**src/rtl/window_scan_ctrl_pkg.sv**
```systemverilog
// window_scan_pkg: shared state encoding and widths for window_scan_ctrl.
// BORDER exists only when WINDOW_SCAN_BORDER_EN is defined.
package window_scan_pkg;
   localparam int AW = 8;
   localparam int PW = 8;
   typedef enum logic [2:0] {
      IDLE,
      SCAN,
      DRAIN,
`ifdef WINDOW_SCAN_BORDER_EN
      BORDER,
`endif
      FIN
   } state_t;
endpackage

```
**src/rtl/window_scan_ctrl_if.sv**
```systemverilog
// window_scan_ctrl_if: start/filter-result inputs and memory read/write strobes of the scan controller.
interface window_scan_ctrl_if;
   import window_scan_pkg::*;
   logic start, res_valid, rd, wr, busy, done, err;
   logic [PW-1:0] res_pixel, cl_pixel;
   logic [AW-1:0] addr_row_r, addr_col_r, addr_row_w, addr_col_w;
   modport master (
      input  start, res_valid, res_pixel,
      output rd, addr_row_r, addr_col_r, wr, addr_row_w, addr_col_w, cl_pixel, busy, done, err
   );
   modport slave (
      output start, res_valid, res_pixel,
      input  rd, addr_row_r, addr_col_r, wr, addr_row_w, addr_col_w, cl_pixel, busy, done, err
   );
endinterface

```
**src/rtl/window_scan_ctrl_res_fifo.sv**
```systemverilog
// scan_res_fifo: small result queue; a push on a full queue is taken when a pop frees a slot that cycle.
module scan_res_fifo #(
   parameter int DEPTH = 2,
   parameter int W = 8
) (
   input  logic                       clk,
   input  logic                       rst,
   input  logic                       push,
   input  logic                       pop,
   input  logic [W-1:0]               din,
   output logic [W-1:0]               dout,
   output logic [$clog2(DEPTH+1)-1:0] count,
   output logic                       full,
   output logic                       empty
);
   localparam int PTR = DEPTH > 1 ? $clog2(DEPTH) : 1;
   localparam int CW = $clog2(DEPTH + 1);
   logic [W-1:0] mem [DEPTH];
   logic [PTR-1:0] rp, wp;
   logic do_push, do_pop;
   assign full = count == CW'(DEPTH);
   assign empty = count == '0;
   assign do_pop = pop && !empty;
   assign do_push = push && (!full || do_pop);
   assign dout = mem[rp];
   always_ff @(posedge clk) begin
      if (!rst) begin
         {rp, wp, count} <= '0;
      end else begin
         if (do_push) begin
            mem[wp] <= din;
            wp <= wp == PTR'(DEPTH - 1) ? '0 : wp + 1'b1;
         end
         if (do_pop) rp <= rp == PTR'(DEPTH - 1) ? '0 : rp + 1'b1;
         count <= count + CW'(do_push) - CW'(do_pop);
      end
   end
endmodule

```
**src/rtl/window_scan_ctrl.sv**
```systemverilog
// window_scan_ctrl: raster window-origin scanner with credit-limited reads and in-order result write-back.
// Defining WINDOW_SCAN_BORDER_EN adds a pass that writes 0 to the border pixels after the scan.
module window_scan_ctrl
   import window_scan_pkg::*;
#(
   parameter int IMG_H = 256,
   parameter int IMG_W = 256,
   parameter int CREDITS = 2
) (
   input logic clk,
   input logic rst,
   window_scan_ctrl_if.master bus
);
   localparam int CW = $clog2(CREDITS + 1);
   localparam logic [AW-1:0] RMAX = AW'(IMG_H - 3);
   localparam logic [AW-1:0] CMAX = AW'(IMG_W - 3);
   localparam bit HAS_ORG = IMG_H > 2 && IMG_W > 2;
   state_t state, state_n;
   logic [AW-1:0] rrow, rcol, wrow, wcol;
   logic [CW-1:0] outst, qcnt;
   logic [PW-1:0] q_dout;
   logic rem, issue, pop, accept, q_full, q_empty, last_r, last_w, bwr;
`ifdef WINDOW_SCAN_BORDER_EN
   localparam state_t POST_DRAIN = BORDER;
   localparam logic [AW-1:0] BCOL = AW'(IMG_W - 2);
   localparam logic [AW-1:0] BCOL0 = IMG_H > 2 ? BCOL : '0;
   logic [AW-1:0] brow, bcol;
   logic b_last;
   assign b_last = brow == AW'(IMG_H - 1) && bcol == AW'(IMG_W - 1);
   assign bwr = state == BORDER;
`else
   localparam state_t POST_DRAIN = FIN;
   assign bwr = 1'b0;
`endif
   // Draining queued results always wins over issuing a new read
   assign pop = !q_empty;
   assign last_r = rrow == RMAX && rcol == CMAX;
   assign last_w = wrow == RMAX && wcol == CMAX;
   assign issue = state == SCAN && q_empty && rem && outst + qcnt < CW'(CREDITS);
   assign accept = bus.res_valid && outst != '0 && (!q_full || pop);
   scan_res_fifo #(.DEPTH(CREDITS), .W(PW)) u_fifo (
      .clk(clk), .rst(rst), .push(accept), .pop(pop), .din(bus.res_pixel),
      .dout(q_dout), .count(qcnt), .full(q_full), .empty(q_empty)
   );
   always_comb begin
      state_n = state;
      case (state)
         IDLE:    state_n = bus.start ? SCAN : IDLE;
         SCAN:    state_n = (!rem || (issue && last_r)) ? DRAIN : SCAN;
         DRAIN:   state_n = (outst == '0 && q_empty) ? POST_DRAIN : DRAIN;
`ifdef WINDOW_SCAN_BORDER_EN
         BORDER:  state_n = b_last ? FIN : BORDER;
`endif
         FIN:     state_n = IDLE;
         default: state_n = IDLE;
      endcase
   end
   always_ff @(posedge clk) begin
      if (!rst) begin
         state <= IDLE;
         {rrow, rcol, wrow, wcol, outst, rem} <= '0;
         {bus.rd, bus.wr, bus.busy, bus.done, bus.err} <= '0;
         {bus.addr_row_r, bus.addr_col_r, bus.addr_row_w, bus.addr_col_w, bus.cl_pixel} <= '0;
`ifdef WINDOW_SCAN_BORDER_EN
         {brow, bcol} <= '0;
`endif
      end else begin
         state <= state_n;
         bus.rd <= issue;
         bus.wr <= pop || bwr;
         bus.busy <= state_n != IDLE;
         bus.done <= state == FIN;
         outst <= outst + CW'(issue) - CW'(accept);
         if (bus.res_valid && !accept) bus.err <= 1'b1;
         if (state == IDLE && bus.start) begin
            {rrow, rcol, wrow, wcol} <= '0;
            rem <= HAS_ORG;
         end
         if (issue) begin
            bus.addr_row_r <= rrow;
            bus.addr_col_r <= rcol;
            rem <= !last_r;
            if (!last_r) begin
               rcol <= rcol == CMAX ? '0 : rcol + 1'b1;
               rrow <= rcol == CMAX ? rrow + 1'b1 : rrow;
            end
         end
         if (pop) begin
            bus.addr_row_w <= wrow;
            bus.addr_col_w <= wcol;
            bus.cl_pixel <= q_dout;
            if (!last_w) begin
               wcol <= wcol == CMAX ? '0 : wcol + 1'b1;
               wrow <= wcol == CMAX ? wrow + 1'b1 : wrow;
            end
         end
`ifdef WINDOW_SCAN_BORDER_EN
         // Interior rows only carry the two rightmost columns; skip straight to them
         if (state == DRAIN) begin
            brow <= '0;
            bcol <= BCOL0;
         end
         if (bwr) begin
            bus.addr_row_w <= brow;
            bus.addr_col_w <= bcol;
            bus.cl_pixel <= '0;
            if (!b_last) begin
               bcol <= bcol == AW'(IMG_W - 1) ? (int'(brow) + 3 < IMG_H ? BCOL : '0) : bcol + 1'b1;
               brow <= bcol == AW'(IMG_W - 1) ? brow + 1'b1 : brow;
            end
         end
`endif
      end
   end
endmodule

```
**src/flat_wrapper.sv**
```systemverilog
// flat-port wrapper written by rule: the top's interface ports become plain ports
module window_scan_ctrl_flat import window_scan_pkg::*;
#(
   parameter int IMG_H = 256,
   parameter int IMG_W = 256,
   parameter int CREDITS = 2
)
  (clk, rst, bus_start, bus_res_valid, bus_res_pixel, bus_rd, bus_addr_row_r, bus_addr_col_r, bus_wr, bus_addr_row_w, bus_addr_col_w, bus_cl_pixel, bus_busy, bus_done, bus_err);
  window_scan_ctrl_if bus_i ();
  input logic clk;
  input logic rst;
  input wire logic [$bits(bus_i.start)-1:0] bus_start;
  input wire logic [$bits(bus_i.res_valid)-1:0] bus_res_valid;
  input wire logic [$bits(bus_i.res_pixel)-1:0] bus_res_pixel;
  output wire logic [$bits(bus_i.rd)-1:0] bus_rd;
  output wire logic [$bits(bus_i.addr_row_r)-1:0] bus_addr_row_r;
  output wire logic [$bits(bus_i.addr_col_r)-1:0] bus_addr_col_r;
  output wire logic [$bits(bus_i.wr)-1:0] bus_wr;
  output wire logic [$bits(bus_i.addr_row_w)-1:0] bus_addr_row_w;
  output wire logic [$bits(bus_i.addr_col_w)-1:0] bus_addr_col_w;
  output wire logic [$bits(bus_i.cl_pixel)-1:0] bus_cl_pixel;
  output wire logic [$bits(bus_i.busy)-1:0] bus_busy;
  output wire logic [$bits(bus_i.done)-1:0] bus_done;
  output wire logic [$bits(bus_i.err)-1:0] bus_err;
  assign bus_i.start = bus_start;
  assign bus_i.res_valid = bus_res_valid;
  assign bus_i.res_pixel = bus_res_pixel;
  assign bus_rd = bus_i.rd;
  assign bus_addr_row_r = bus_i.addr_row_r;
  assign bus_addr_col_r = bus_i.addr_col_r;
  assign bus_wr = bus_i.wr;
  assign bus_addr_row_w = bus_i.addr_row_w;
  assign bus_addr_col_w = bus_i.addr_col_w;
  assign bus_cl_pixel = bus_i.cl_pixel;
  assign bus_busy = bus_i.busy;
  assign bus_done = bus_i.done;
  assign bus_err = bus_i.err;
  window_scan_ctrl #(.IMG_H(IMG_H), .IMG_W(IMG_W), .CREDITS(CREDITS)) u_core (.clk(clk), .rst(rst), .bus(bus_i));
endmodule
```
**config.mk**
```make
export PLATFORM = asap7
export DESIGN_NAME = window_scan_ctrl_flat
export DESIGN_NICKNAME = d
export VERILOG_FILES = /design/src/rtl/window_scan_ctrl_pkg.sv /design/src/rtl/window_scan_ctrl_if.sv /design/src/rtl/window_scan_ctrl_res_fifo.sv /design/src/rtl/window_scan_ctrl.sv /design/src/flat_wrapper.sv
export SDC_FILE = /design/constraint.sdc
export NUM_CORES = 1
export LEC_CHECK = 0
export ABC_AREA = 0
export BUFFER_PORTS_ARGS = -buffer_cell BUFx2_ASAP7_75t_R
export CAP_MARGIN = 40
export CORE_AREA = 1 1 14.5 14.7
export CORNER = TC
export CTS_CLUSTER_DIAMETER = 50
export DETAILED_ROUTE_END_ITERATION = 8
export DIE_AREA = 0 0 15.5 15.7
export GPL_TIMING_DRIVEN = 0
export PLACE_DENSITY_LB_ADDON = 0.15
export SYNTH_ARGS = -nofsm -noshare
export SYNTH_HDL_FRONTEND = slang
export SYNTH_SLANG_ARGS = --single-unit
```
**constraint.sdc**
```tcl
# times in ps, capacitances in fF
create_clock -name clk -period 390 [get_ports clk]
set_input_delay 58.5 -clock clk [delete_from_list [all_inputs] [get_ports clk]]
set_output_delay 58.5 -clock clk [all_outputs]
set_load 2 [all_outputs]
```
==> impl_metrics.py, run 1 <==
metrics = {
    "outcome": {
        "status": "finished, final reports clean",
    },
    "synth": {
        "ys_types": 30,
        "synth_top_area_frac": 0.418,
        "async_reset_ff_frac": 0,
        "synthTopCellsByArea": "DFFHQNx1 (42%), OA211x2 (8.2%), NAND2x1 (6.8%), INVx1 (5.3%), OA21x2 (4.4%)",
        "ys.flop_type": "DFFHQNx1",
        "syn_nets": 578,
        "yosysSeqAreaShare": 0.418,
        "synth.avg_cell_area_um2": 0.126,
        "ys_warn_count": 1,
        "yosysTopAreaCell": "DFFHQNx1",
        "synth_cells": 566,
        "synthesis.area_um2": 71.2,
        "synth-seq-cells": 102,
    },
    "run": {
        "drv_cap": 0,
    },
    "critical_path": {
        "critPathLaunchType": "flip-flop",
        "worstPathCellList": "INVx1, AND5x1, BUFx2, AND4x1, AND5x1, OA21x2",
        "rr_startpoint": "u_core.state[0]",
        "cp.required_ps": 445,
        "worstSetupEndpointType": "flip-flop",
        "critical-path-max-stage-delay_ps": 73,
        "crit_slowest_cell": "DFFHQNx1",
        "worst-path-max-fanout": 10,
        "cp_common_cell": "AND5x1",
        "r2r_slack_ps": 55,
        "crit_type": "reg -> reg",
        "worstRegToRegCells": 6,
        "rr_endpoint": "u_core.rrow[5]",
        "worst_ep_arrival_time_ps": 390,
    },
    "placement": {
        "io_buffers": 56,
        "hpwlAfterDp_um": 1050,
        "dp_slack_ps": 55.7,
        "place_area_um2": 78.2,
        "gp_congestion": 0.523,
    },
    "detailed_routing": {
        "drt-initial-drc-count": 106,
        "routed_wl_um": 1420,
        "drc": 0,
        "via_count": 5063,
        "wl_per_cell_um": 1.93,
        "dr.pass1.iters": 3,
        "via_per_inst": 6.87,
        "ant_nets": 0,
    },
    "timing": {
        "hold_viol_final": 0,
        "rsz0062_at_grt": "false",
        "report.final.slew_viol_count": 0,
        "fmax_mhz": 2990,
        "tightest_slew_ps": 93.4,
        "finalCriticalPeriod_ps": 335,
        "finalSetupTns_ps": 0,
        "layout_setup_ws_ps": 55.2,
        "setup_viol": 0,
        "post-route-period-util": 0.858,
        "finalClockSkew_ps": 5.01,
        "relSlewSlack": 0.708,
    },
    "global_routing": {
        "overflow": 0,
        "gr-usage-all-layers": 0.0732,
        "grt_first_pass_wirelength_um": 2280,
        "grt_max_degree": 16,
        "grt_pass1_vias": 4658,
    },
    "clock_network": {
        "cts_buffer_depth": 2,
        "postCtsSetupBuffers": 0,
        "clock_latency_ps": 67,
        "cts_hold_buf": 0,
        "htreeDepth": 3,
        "cts_made_buffers": 9,
        "clkSinkCount": 102,
        "tritoncts": "built",
        "path_clk_slew_ps": 29,
        "post_cts_resized": 0,
        "clock-root-buffer": "BUFx4",
    },
    "pwr": {
        "p_leak_nw": 76.5,
        "p_per_area_nw_per_um2": 8120,
        "ir_drop_uv": 1980,
    },
    "min_path": {
        "holdPathEnd": "u_core.u_fifo.mem[0][3]",
        "hold_path_class": "in -> reg",
        "holdPathStages": 2,
        "min-delay-start": "bus_res_pixel[3]",
    },
    "finish": {
        "layout-drive-gt1-share": 0.367,
        "diodes": 0,
        "stdcell_area_um2": 80.0,
        "areaGrowthSynthToFinish_pct": 12.4,
        "nNetsFinal": 645,
    },
    "floorplanning": {
        "io_pins": 57,
        "start_util": 0.392,
        "die_h_um": 15.7,
        "core_um2": 182,
        "fp-row-count": 50,
        "die_w_um": 15.5,
        "die-area_um2": 243,
    },
}
-- critical path: cells and delay by family (launching register included) --
| kind | cells | cell delay (ps) |
|---|---|---|
| AND/OR/NAND/NOR | 3 | 147 |
| buffers and inverters | 2 | 80 |
| flip-flops | 1 | 73 |
| AO/OA/AOI/OAI | 1 | 22 |
-- where the power goes --
group | total, mW | internal, mW | leakage [nW] | switching, mW
registers | 0.365 | 0.348 | 22.5 | 0.0170
clock network | 0.184 | 0.0812 | 2.29 | 0.103
logic | 0.101 | 0.0512 | 51.7 | 0.0500
total | 0.650 | 0.480 | 76.5 | 0.170
-- synthesized netlist by cell type (all sizes together) (7+ instances only) --
cell	n
AOI21	7
OR4	9
AND3	23
DFFHQN	102
AO221	7
NAND2	55
AND2	31
OA211	50
AO21	31
OA21	31
INV	86
BUF	36
NOR2	26
OR3	21
-- worst max-delay path by stage --
stage,start,to,slack [ps],cells after the start
final,u_core.state[0],u_core.rrow[5],55,6
after global routing,u_core.state[0],u_core.rrow[5],43,6
after CTS,u_core.state[0],u_core.rrow[5],55,6
after detailed placement,u_core.state[0],u_core.rrow[5],56,6
after global placement,u_core.state[0],u_core.rrow[5],56,6
after floorplan,u_core.wcol[6],u_core.wrow[1],81,6
-- metal layers --
| metal | wire [um] | GRT usage |
|---|---|---|
| M2 | 609 | 0.168 |
| M3 | 670 | 0.142 |
| M4 | 104 | 0.0232 |
| M5 | 39 | 0.0230 |
| M6 | 0 | 0 |
| M7 | 0 | 0 |
-- cell usage in the layout (no fill, tap or decap), types with 4 or more instances in the layout --
cell,n
AND2x2,31
BUFx2,91
NAND2x1,55
OR3x1,21
AOI211x1,4
OR4x1,9
OR5x1,6
AO221x1,7
AND4x1,4
AND3x1,23
OA211x2,50
OAI21x1,6
INVx1,86
AOI21x1,7
OR2x2,6
OA21x2,31
AND5x1,6
BUFx4,9
AO32x1,4
AO21x1,31
NOR2x1,26
DFFHQNx1,102
-- stage by stage --
| step | utilization | hold WS (ps) | total power [mW] | std cells |
|---|---|---|---|---|
| after detailed placement | 0.431 | 58.8 | 0.480 | 722 |
| after global routing | 0.441 | 4.46 | 0.669 | 737 |
| after CTS | 0.441 | 7.84 | 0.654 | 737 |
| after global placement | 0.431 | 59.6 | 0.480 | 722 |
| final | 0.441 | 9.79 | 0.650 | 737 |
| after floorplan | - | 56.4 | 0.459 | 566 |
-- registers in the layout (all words and copies together) (netlist names), 2 cells and up --
register               count
u_core.u_fifo.mem         16
u_core.bus.addr_col_r      8
u_core.bus.addr_col_w      8
u_core.bus.addr_row_r      8
u_core.bus.addr_row_w      8
u_core.bus.cl_pixel        8
u_core.rcol                8
u_core.rrow                8
u_core.wcol                8
u_core.wrow                8
u_core.outst               2
u_core.state               2
u_core.u_fifo.count        2
-- cell type report --
cell class	count	area, um^2
Buffer	36	2.68
Clock buffer	13	1.66
Clock inverter	2	0.146
Fill cell	954	102
Inverter	86	3.76
Multi-Input combinational cell	342	35.0
Sequential cell	102	29.7
Tap cell	100	2.92
Timing Repair Buffer	56	4.08
-- kinds of logic after synthesis --
logic type,count (synthesis),synth area share
buf+inv,122,0.0906
simple gates,190,0.244
xor+xnor,3,0.00676
compound gates,149,0.241
flops,102,0.418
(Power assumes the default switching activity.)
==> run 2: changes to the inputs <==
Settings changed: CTS_BUF_LIST set to BUFx8_ASAP7_75t_R.
==> impl_metrics.py, run 2 (same netlist as run 1, synthesis figures left out) <==
metrics = {
    "outcome": {
        "status": "finished, final reports clean",
    },
    "finish": {
        "seq_area_um2": 29.7,
        "layout_common_cells": "DFFHQNx1 (102), BUFx2 (90), INVx1 (87)",
        "largest_reg_flops": 16,
        "final_common_cell": "DFFHQNx1",
        "largest_register": "u_core.u_fifo.mem",
        "fill_cells": 951,
        "diodes": 0,
        "nNetsFinal": 645,
        "layout-drive-gt1-share": 0.366,
        "areaGrowthSynthToFinish_pct": 12.9,
        "multi_input_area_um2": 35.0,
    },
    "timing": {
        "relSlewSlack": 0.704,
        "report.final.slew_viol_count": 0,
        "finalSetupTns_ps": 0,
        "setup_viol": 0,
        "finalCriticalPeriod_ps": 334,
        "rsz0062_at_grt": "false",
        "fmax_mhz": 3000,
        "hold_viol_final": 0,
        "finalClockSkew_ps": 3.28,
        "tightest_slew_ps": 94.6,
        "post-route-period-util": 0.855,
    },
    "pwr": {
        "p_per_area_nw_per_um2": 8360,
        "power.total_uw": 672,
        "ir_drop_uv": 2220,
        "p_leak_nw": 77.1,
    },
    "critical_path": {
        "cp_common_cell": "AND5x1",
        "crit_slowest_cell": "DFFHQNx1",
        "critical-path-max-stage-delay_ps": 70,
        "critical_path_depth": 6,
        "critPathLaunchType": "flip-flop",
        "crit_type": "reg -> reg",
        "cp.required_ps": 434,
        "worst-path-max-fanout": 10,
        "path_buf_inv": 2,
        "worstRegToRegCells": 6,
        "worstSetupEndpointType": "flip-flop",
        "cp_top_family": "simple AND/OR/NAND/NOR gates",
        "worst_ep_arrival_time_ps": 377,
        "worstPathCellList": "INVx1, AND5x1, BUFx2, AND4x1, AND5x1, OA21x2",
    },
    "global_routing": {
        "grt_first_pass_wirelength_um": 2280,
        "gr-usage-all-layers": 0.0730,
        "grt_pass1_vias": 4646,
        "grt_max_degree": 16,
        "overflow": 0,
    },
    "placement": {
        "hpwlAfterDp_um": 1050,
        "io_buffers": 56,
        "gp_congestion": 0.523,
    },
    "clock_network": {
        "clkSinkCount": 102,
        "cts_buffer_depth": 2,
        "postCtsSetupBuffers": 0,
        "htreeDepth": 3,
        "path_clk_slew_ps": 19,
        "cts_hold_buf": 0,
        "post_cts_resized": 0,
        "clock-root-buffer": "BUFx8",
        "cts_made_buffers": 9,
        "clock_latency_ps": 56,
        "tritoncts": "built",
    },
    "detailed_routing": {
        "drc": 0,
        "wl_m4_um": 109,
        "via_per_inst": 6.86,
        "m3WireLength_um": 668,
        "ant_nets": 0,
        "routed_wl_um": 1420,
        "drt-initial-drc-count": 105,
        "via_count": 5057,
        "drt-m2-wl_um": 604,
        "wl_per_cell_um": 1.93,
        "dr.pass1.iters": 4,
    },
    "floorplanning": {
        "die_w_um": 15.5,
        "io_pins": 57,
        "die-area_um2": 243,
        "start_util": 0.392,
        "fp-row-count": 50,
        "core_um2": 182,
        "die_h_um": 15.7,
    },
    "min_path": {
        "hold_path_class": "in -> reg",
        "holdPathStages": 2,
    },
    "run": {
        "drv_cap": 0,
    },
}
==> run 2: cell type report <==
type	count	share of cell area
multi-input combinational	342	0.435
sequential	102	0.370
timing repair buffer	56	0.0508
inverter	86	0.0468
tap	100	0.0363
buffer	36	0.0334
clock buffer	11	0.0239
clock inverter	4	0.00345
==> run 2: final timing paths <==
check | from | endpoint | slack (ps)
hold / removal | bus_res_pixel[3] | u_core.u_fifo.mem[0][3] | 24
setup reg to reg | u_core.state[0] | u_core.rrow[5] | 56
hold reg to reg | u_core.bus.addr_col_r[0] | u_core.bus.addr_col_r[0] | 59
setup / recovery | u_core.state[0] | u_core.rrow[5] | 56
==> run 2: where the power goes <==
| group | switching [mW] | internal [mW] | total [mW] |
|---|---|---|---|
| registers | 0.0170 | 0.349 | 0.366 |
| clock network | 0.104 | 0.0996 | 0.204 |
| logic | 0.0500 | 0.0512 | 0.101 |
==> run 2: per-layer routing <==
metal,part of all wire,vias to the layer above,track usage
M6,0,0,0
M7,0,-,0
M5,0.026,0,0.0220
M1,-,2057,-
M4,0.077,37,0.0242
M2,0.43,2709,0.168
M3,0.47,254,0.141
==> run 2: worst register-to-register path, stage by stage, from the launching register on <==
cell	delay, ps
DFFHQNx1	70
INVx1	40
AND5x1	54
BUFx2	40
AND4x1	50
AND5x1	46
OA21x2	22
==> run 2: through the flow <==
stage	setup WS, ps	hold slack, ps	cell area, um^2	util	cells
5_1_grt	45.2	20.6	80.4	0.443	737
3_5_place_dp	55.7	58.8	78.2	0.431	722
6_report	56.4	24.1	80.4	0.443	737
2_1_floorplan	80.7	56.4	71.2	-	566
3_3_place_gp	55.7	59.6	78.2	0.431	722
4_1_cts	57.3	22.7	80.4	0.443	737
==> run 3: changes to the inputs <==
Settings changed: ABC_AREA 0 to 1, CAP_MARGIN 40 to 0, CORE_AREA 1 1 14.5 14.7 to 1 1 14.7 14.9, DIE_AREA 0 0 15.5 15.7 to 0 0 15.7 15.9.
==> impl_metrics.py, run 3 <==
metrics = {
    "timing": {
        "hold_viol_final": 0,
        "finalClockSkew_ps": 4.64,
        "fmax_mhz": 3440,
        "report.final.slew_viol_count": 0,
        "relSlewSlack": 0.744,
        "holdWs_ps": 22.4,
        "rsz0062_at_grt": "false",
        "tightest_slew_ps": 82.1,
        "layout_setup_ws_ps": 99.0,
        "finalSetupTns_ps": 0,
        "post-route-period-util": 0.746,
        "setup_viol": 0,
        "finalCriticalPeriod_ps": 291,
    },
    "detailed_routing": {
        "via_per_inst": 6.28,
        "routed_wl_um": 1450,
        "wl_per_cell_um": 1.90,
        "m3WireLength_um": 703,
        "drt-initial-drc-count": 73,
        "dr.pass1.iters": 3,
        "ant_nets": 0,
        "drt-m2-wl_um": 630,
        "via_count": 4800,
        "wl_m4_um": 72,
        "drc": 0,
    },
    "placement": {
        "io_buffers": 55,
        "place_area_um2": 80.1,
        "dp_cells": 748,
        "dp_slack_ps": 93.8,
        "gp_congestion": 0.538,
        "hpwlAfterDp_um": 1060,
    },
    "pwr": {
        "p_per_area_nw_per_um2": 8010,
        "power.total_uw": 663,
        "ir_drop_uv": 2390,
        "p_leak_nw": 76.4,
    },
    "synth": {
        "synth_common_cells": "DFFHQNx1 (102), INVx1 (94), OA21x2 (74)",
        "synth_simple_gate_area_frac": 0.223,
        "async_reset_ff_frac": 0,
        "synthesis.area_um2": 73.1,
        "synth_cells": 591,
        "synth_top_area_frac": 0.407,
        "synth-seq-cells": 102,
        "ys_warn_count": 1,
        "yosysSeqAreaShare": 0.407,
        "ys_types": 26,
        "synth_xor_area_frac": 0.0110,
        "synth.most_common_cell": "DFFHQNx1",
        "synth-adder-area-share": 0,
        "synth_comb_area_leader": "compound AO/OA/AOI/OAI gates",
        "synth-compound-area-share": 0.268,
        "synthTopCellsByArea": "DFFHQNx1 (41%), OA21x2 (10%), NOR2x1 (8.0%), NAND2x1 (6.8%), AOI21x1 (5.7%)",
        "yosysTopAreaCell": "DFFHQNx1",
        "ys.flop_type": "DFFHQNx1",
        "synth.avg_cell_area_um2": 0.124,
        "syn_nets": 603,
    },
    "finish": {
        "diodes": 0,
        "final_common_cell": "DFFHQNx1",
        "instances_no_fill": 764,
        "layout-drive-gt1-share": 0.311,
        "layout_common_cells": "DFFHQNx1 (102), INVx1 (94), BUFx2 (74), OA21x2 (74), NOR2x1 (67)",
        "nNetsFinal": 669,
        "post-route-util": 0.440,
        "largest_register": "u_core.u_fifo.mem",
        "areaGrowthSynthToFinish_pct": 13.2,
        "stdcell_area_um2": 82.7,
        "largest_reg_flops": 16,
    },
    "clock_network": {
        "cts_buffer_depth": 2,
        "clkSinkCount": 102,
        "htreeDepth": 3,
        "tritoncts": "built",
        "path_clk_slew_ps": 21,
        "clock_latency_ps": 57,
        "cts_made_buffers": 9,
        "post_cts_resized": 0,
        "clock-root-buffer": "BUFx8",
        "cts_hold_buf": 0,
        "postCtsSetupBuffers": 0,
    },
    "floorplanning": {
        "die_h_um": 15.9,
        "core_um2": 188,
        "die_w_um": 15.7,
        "io_pins": 57,
        "start_util": 0.389,
        "die-area_um2": 250,
        "fp-row-count": 51,
    },
    "critical_path": {
        "critical-path-max-stage-delay_ps": 75,
        "crit_type": "reg -> reg",
        "crit_slowest_cell": "DFFHQNx1",
        "worstPathCellList": "NAND2x2, INVx3, NAND2x1, NOR2x1, NAND2x2, INVx2, AO21x1, AOI21x1",
        "worstSetupEndpointType": "flip-flop",
        "worst_ep_arrival_time_ps": 335,
        "critPathLaunchType": "flip-flop",
        "cp_common_cell": "NAND2x2",
        "cp.required_ps": 434,
        "worst-path-max-fanout": 8,
        "worstRegToRegCells": 8,
    },
    "run": {
        "drv_cap": 0,
    },
    "global_routing": {
        "overflow": 0,
        "grt_max_degree": 19,
        "grt_pass1_vias": 4662,
        "gr-usage-all-layers": 0.0735,
        "grt_first_pass_wirelength_um": 2310,
    },
    "min_path": {
        "hold_path_class": "in -> reg",
        "holdPathStages": 2,
    },
    "outcome": {
        "status": "finished, final reports clean",
    },
}
[run 3: cell types whose count changed in the layout (fill, tap and decap cells not counted), moves of 12 or more]
cell	before	now
AO21x1	31	43
BUFx2	90	74
OA211x2	50	4
AOI21x1	7	36
OA21x2	31	74
OR3x1	21	8
NOR2x1	26	67
AND2x2	31	10
[run 3: cell type report]
cell class	count	area, um^2
well taps	102	2.97
repair buffers	55	4.01
clock inverters	7	1.09
fillers	946	105
flip-flops and latches	102	29.7
inverters	101	4.53
clock buffers	9	1.57
multi-input cells	362	36.7
plain buffers	26	2.11
[run 3: layer usage]
metal / GRT usage / vias up / part of all wire
M4: 0.0190 / 39 / 0.050
M1: - / 2010 / -
M6: 0 / 0 / 0
M3: 0.148 / 142 / 0.49
M7: 0 / - / 0
M2: 0.167 / 2609 / 0.43
M5: 0.0228 / 0 / 0.029
[run 3: path summary, 6_finish.rpt]
path	slack [ps]	endpoint	from
worst max-delay path	99	u_core.rrow[6]	u_core.u_fifo.count[1]
worst min-delay path	22	u_core.u_fifo.mem[0][4]	bus_res_pixel[4]
worst max register to register	99	u_core.rrow[6]	u_core.u_fifo.count[1]
worst min register to register	54	u_core.bus.addr_row_w[4]	u_core.bus.addr_row_w[4]
[run 3: cell families after synthesis]
group | Yosys count
simple gates | 174
flops | 102
xor+xnor | 5
buf+inv | 127
compound gates | 183
[run 3: report_power, final]
group / internal (mW) / switching (mW) / leakage (nW)
clock network: 0.0894 / 0.121 / 2.97
logic: 0.0430 / 0.0512 / 50.9
registers: 0.344 / 0.0143 / 22.5
total: 0.477 / 0.186 / 76.4
[run 3: worst max-delay path: cells and delay by family (launching register included)]
| kind | cells | cell delay [ps] |
|---|---|---|
| compound gates | 2 | 42 |
| simple gates | 4 | 111 |
| flops | 1 | 75 |
| buf+inv | 2 | 47 |
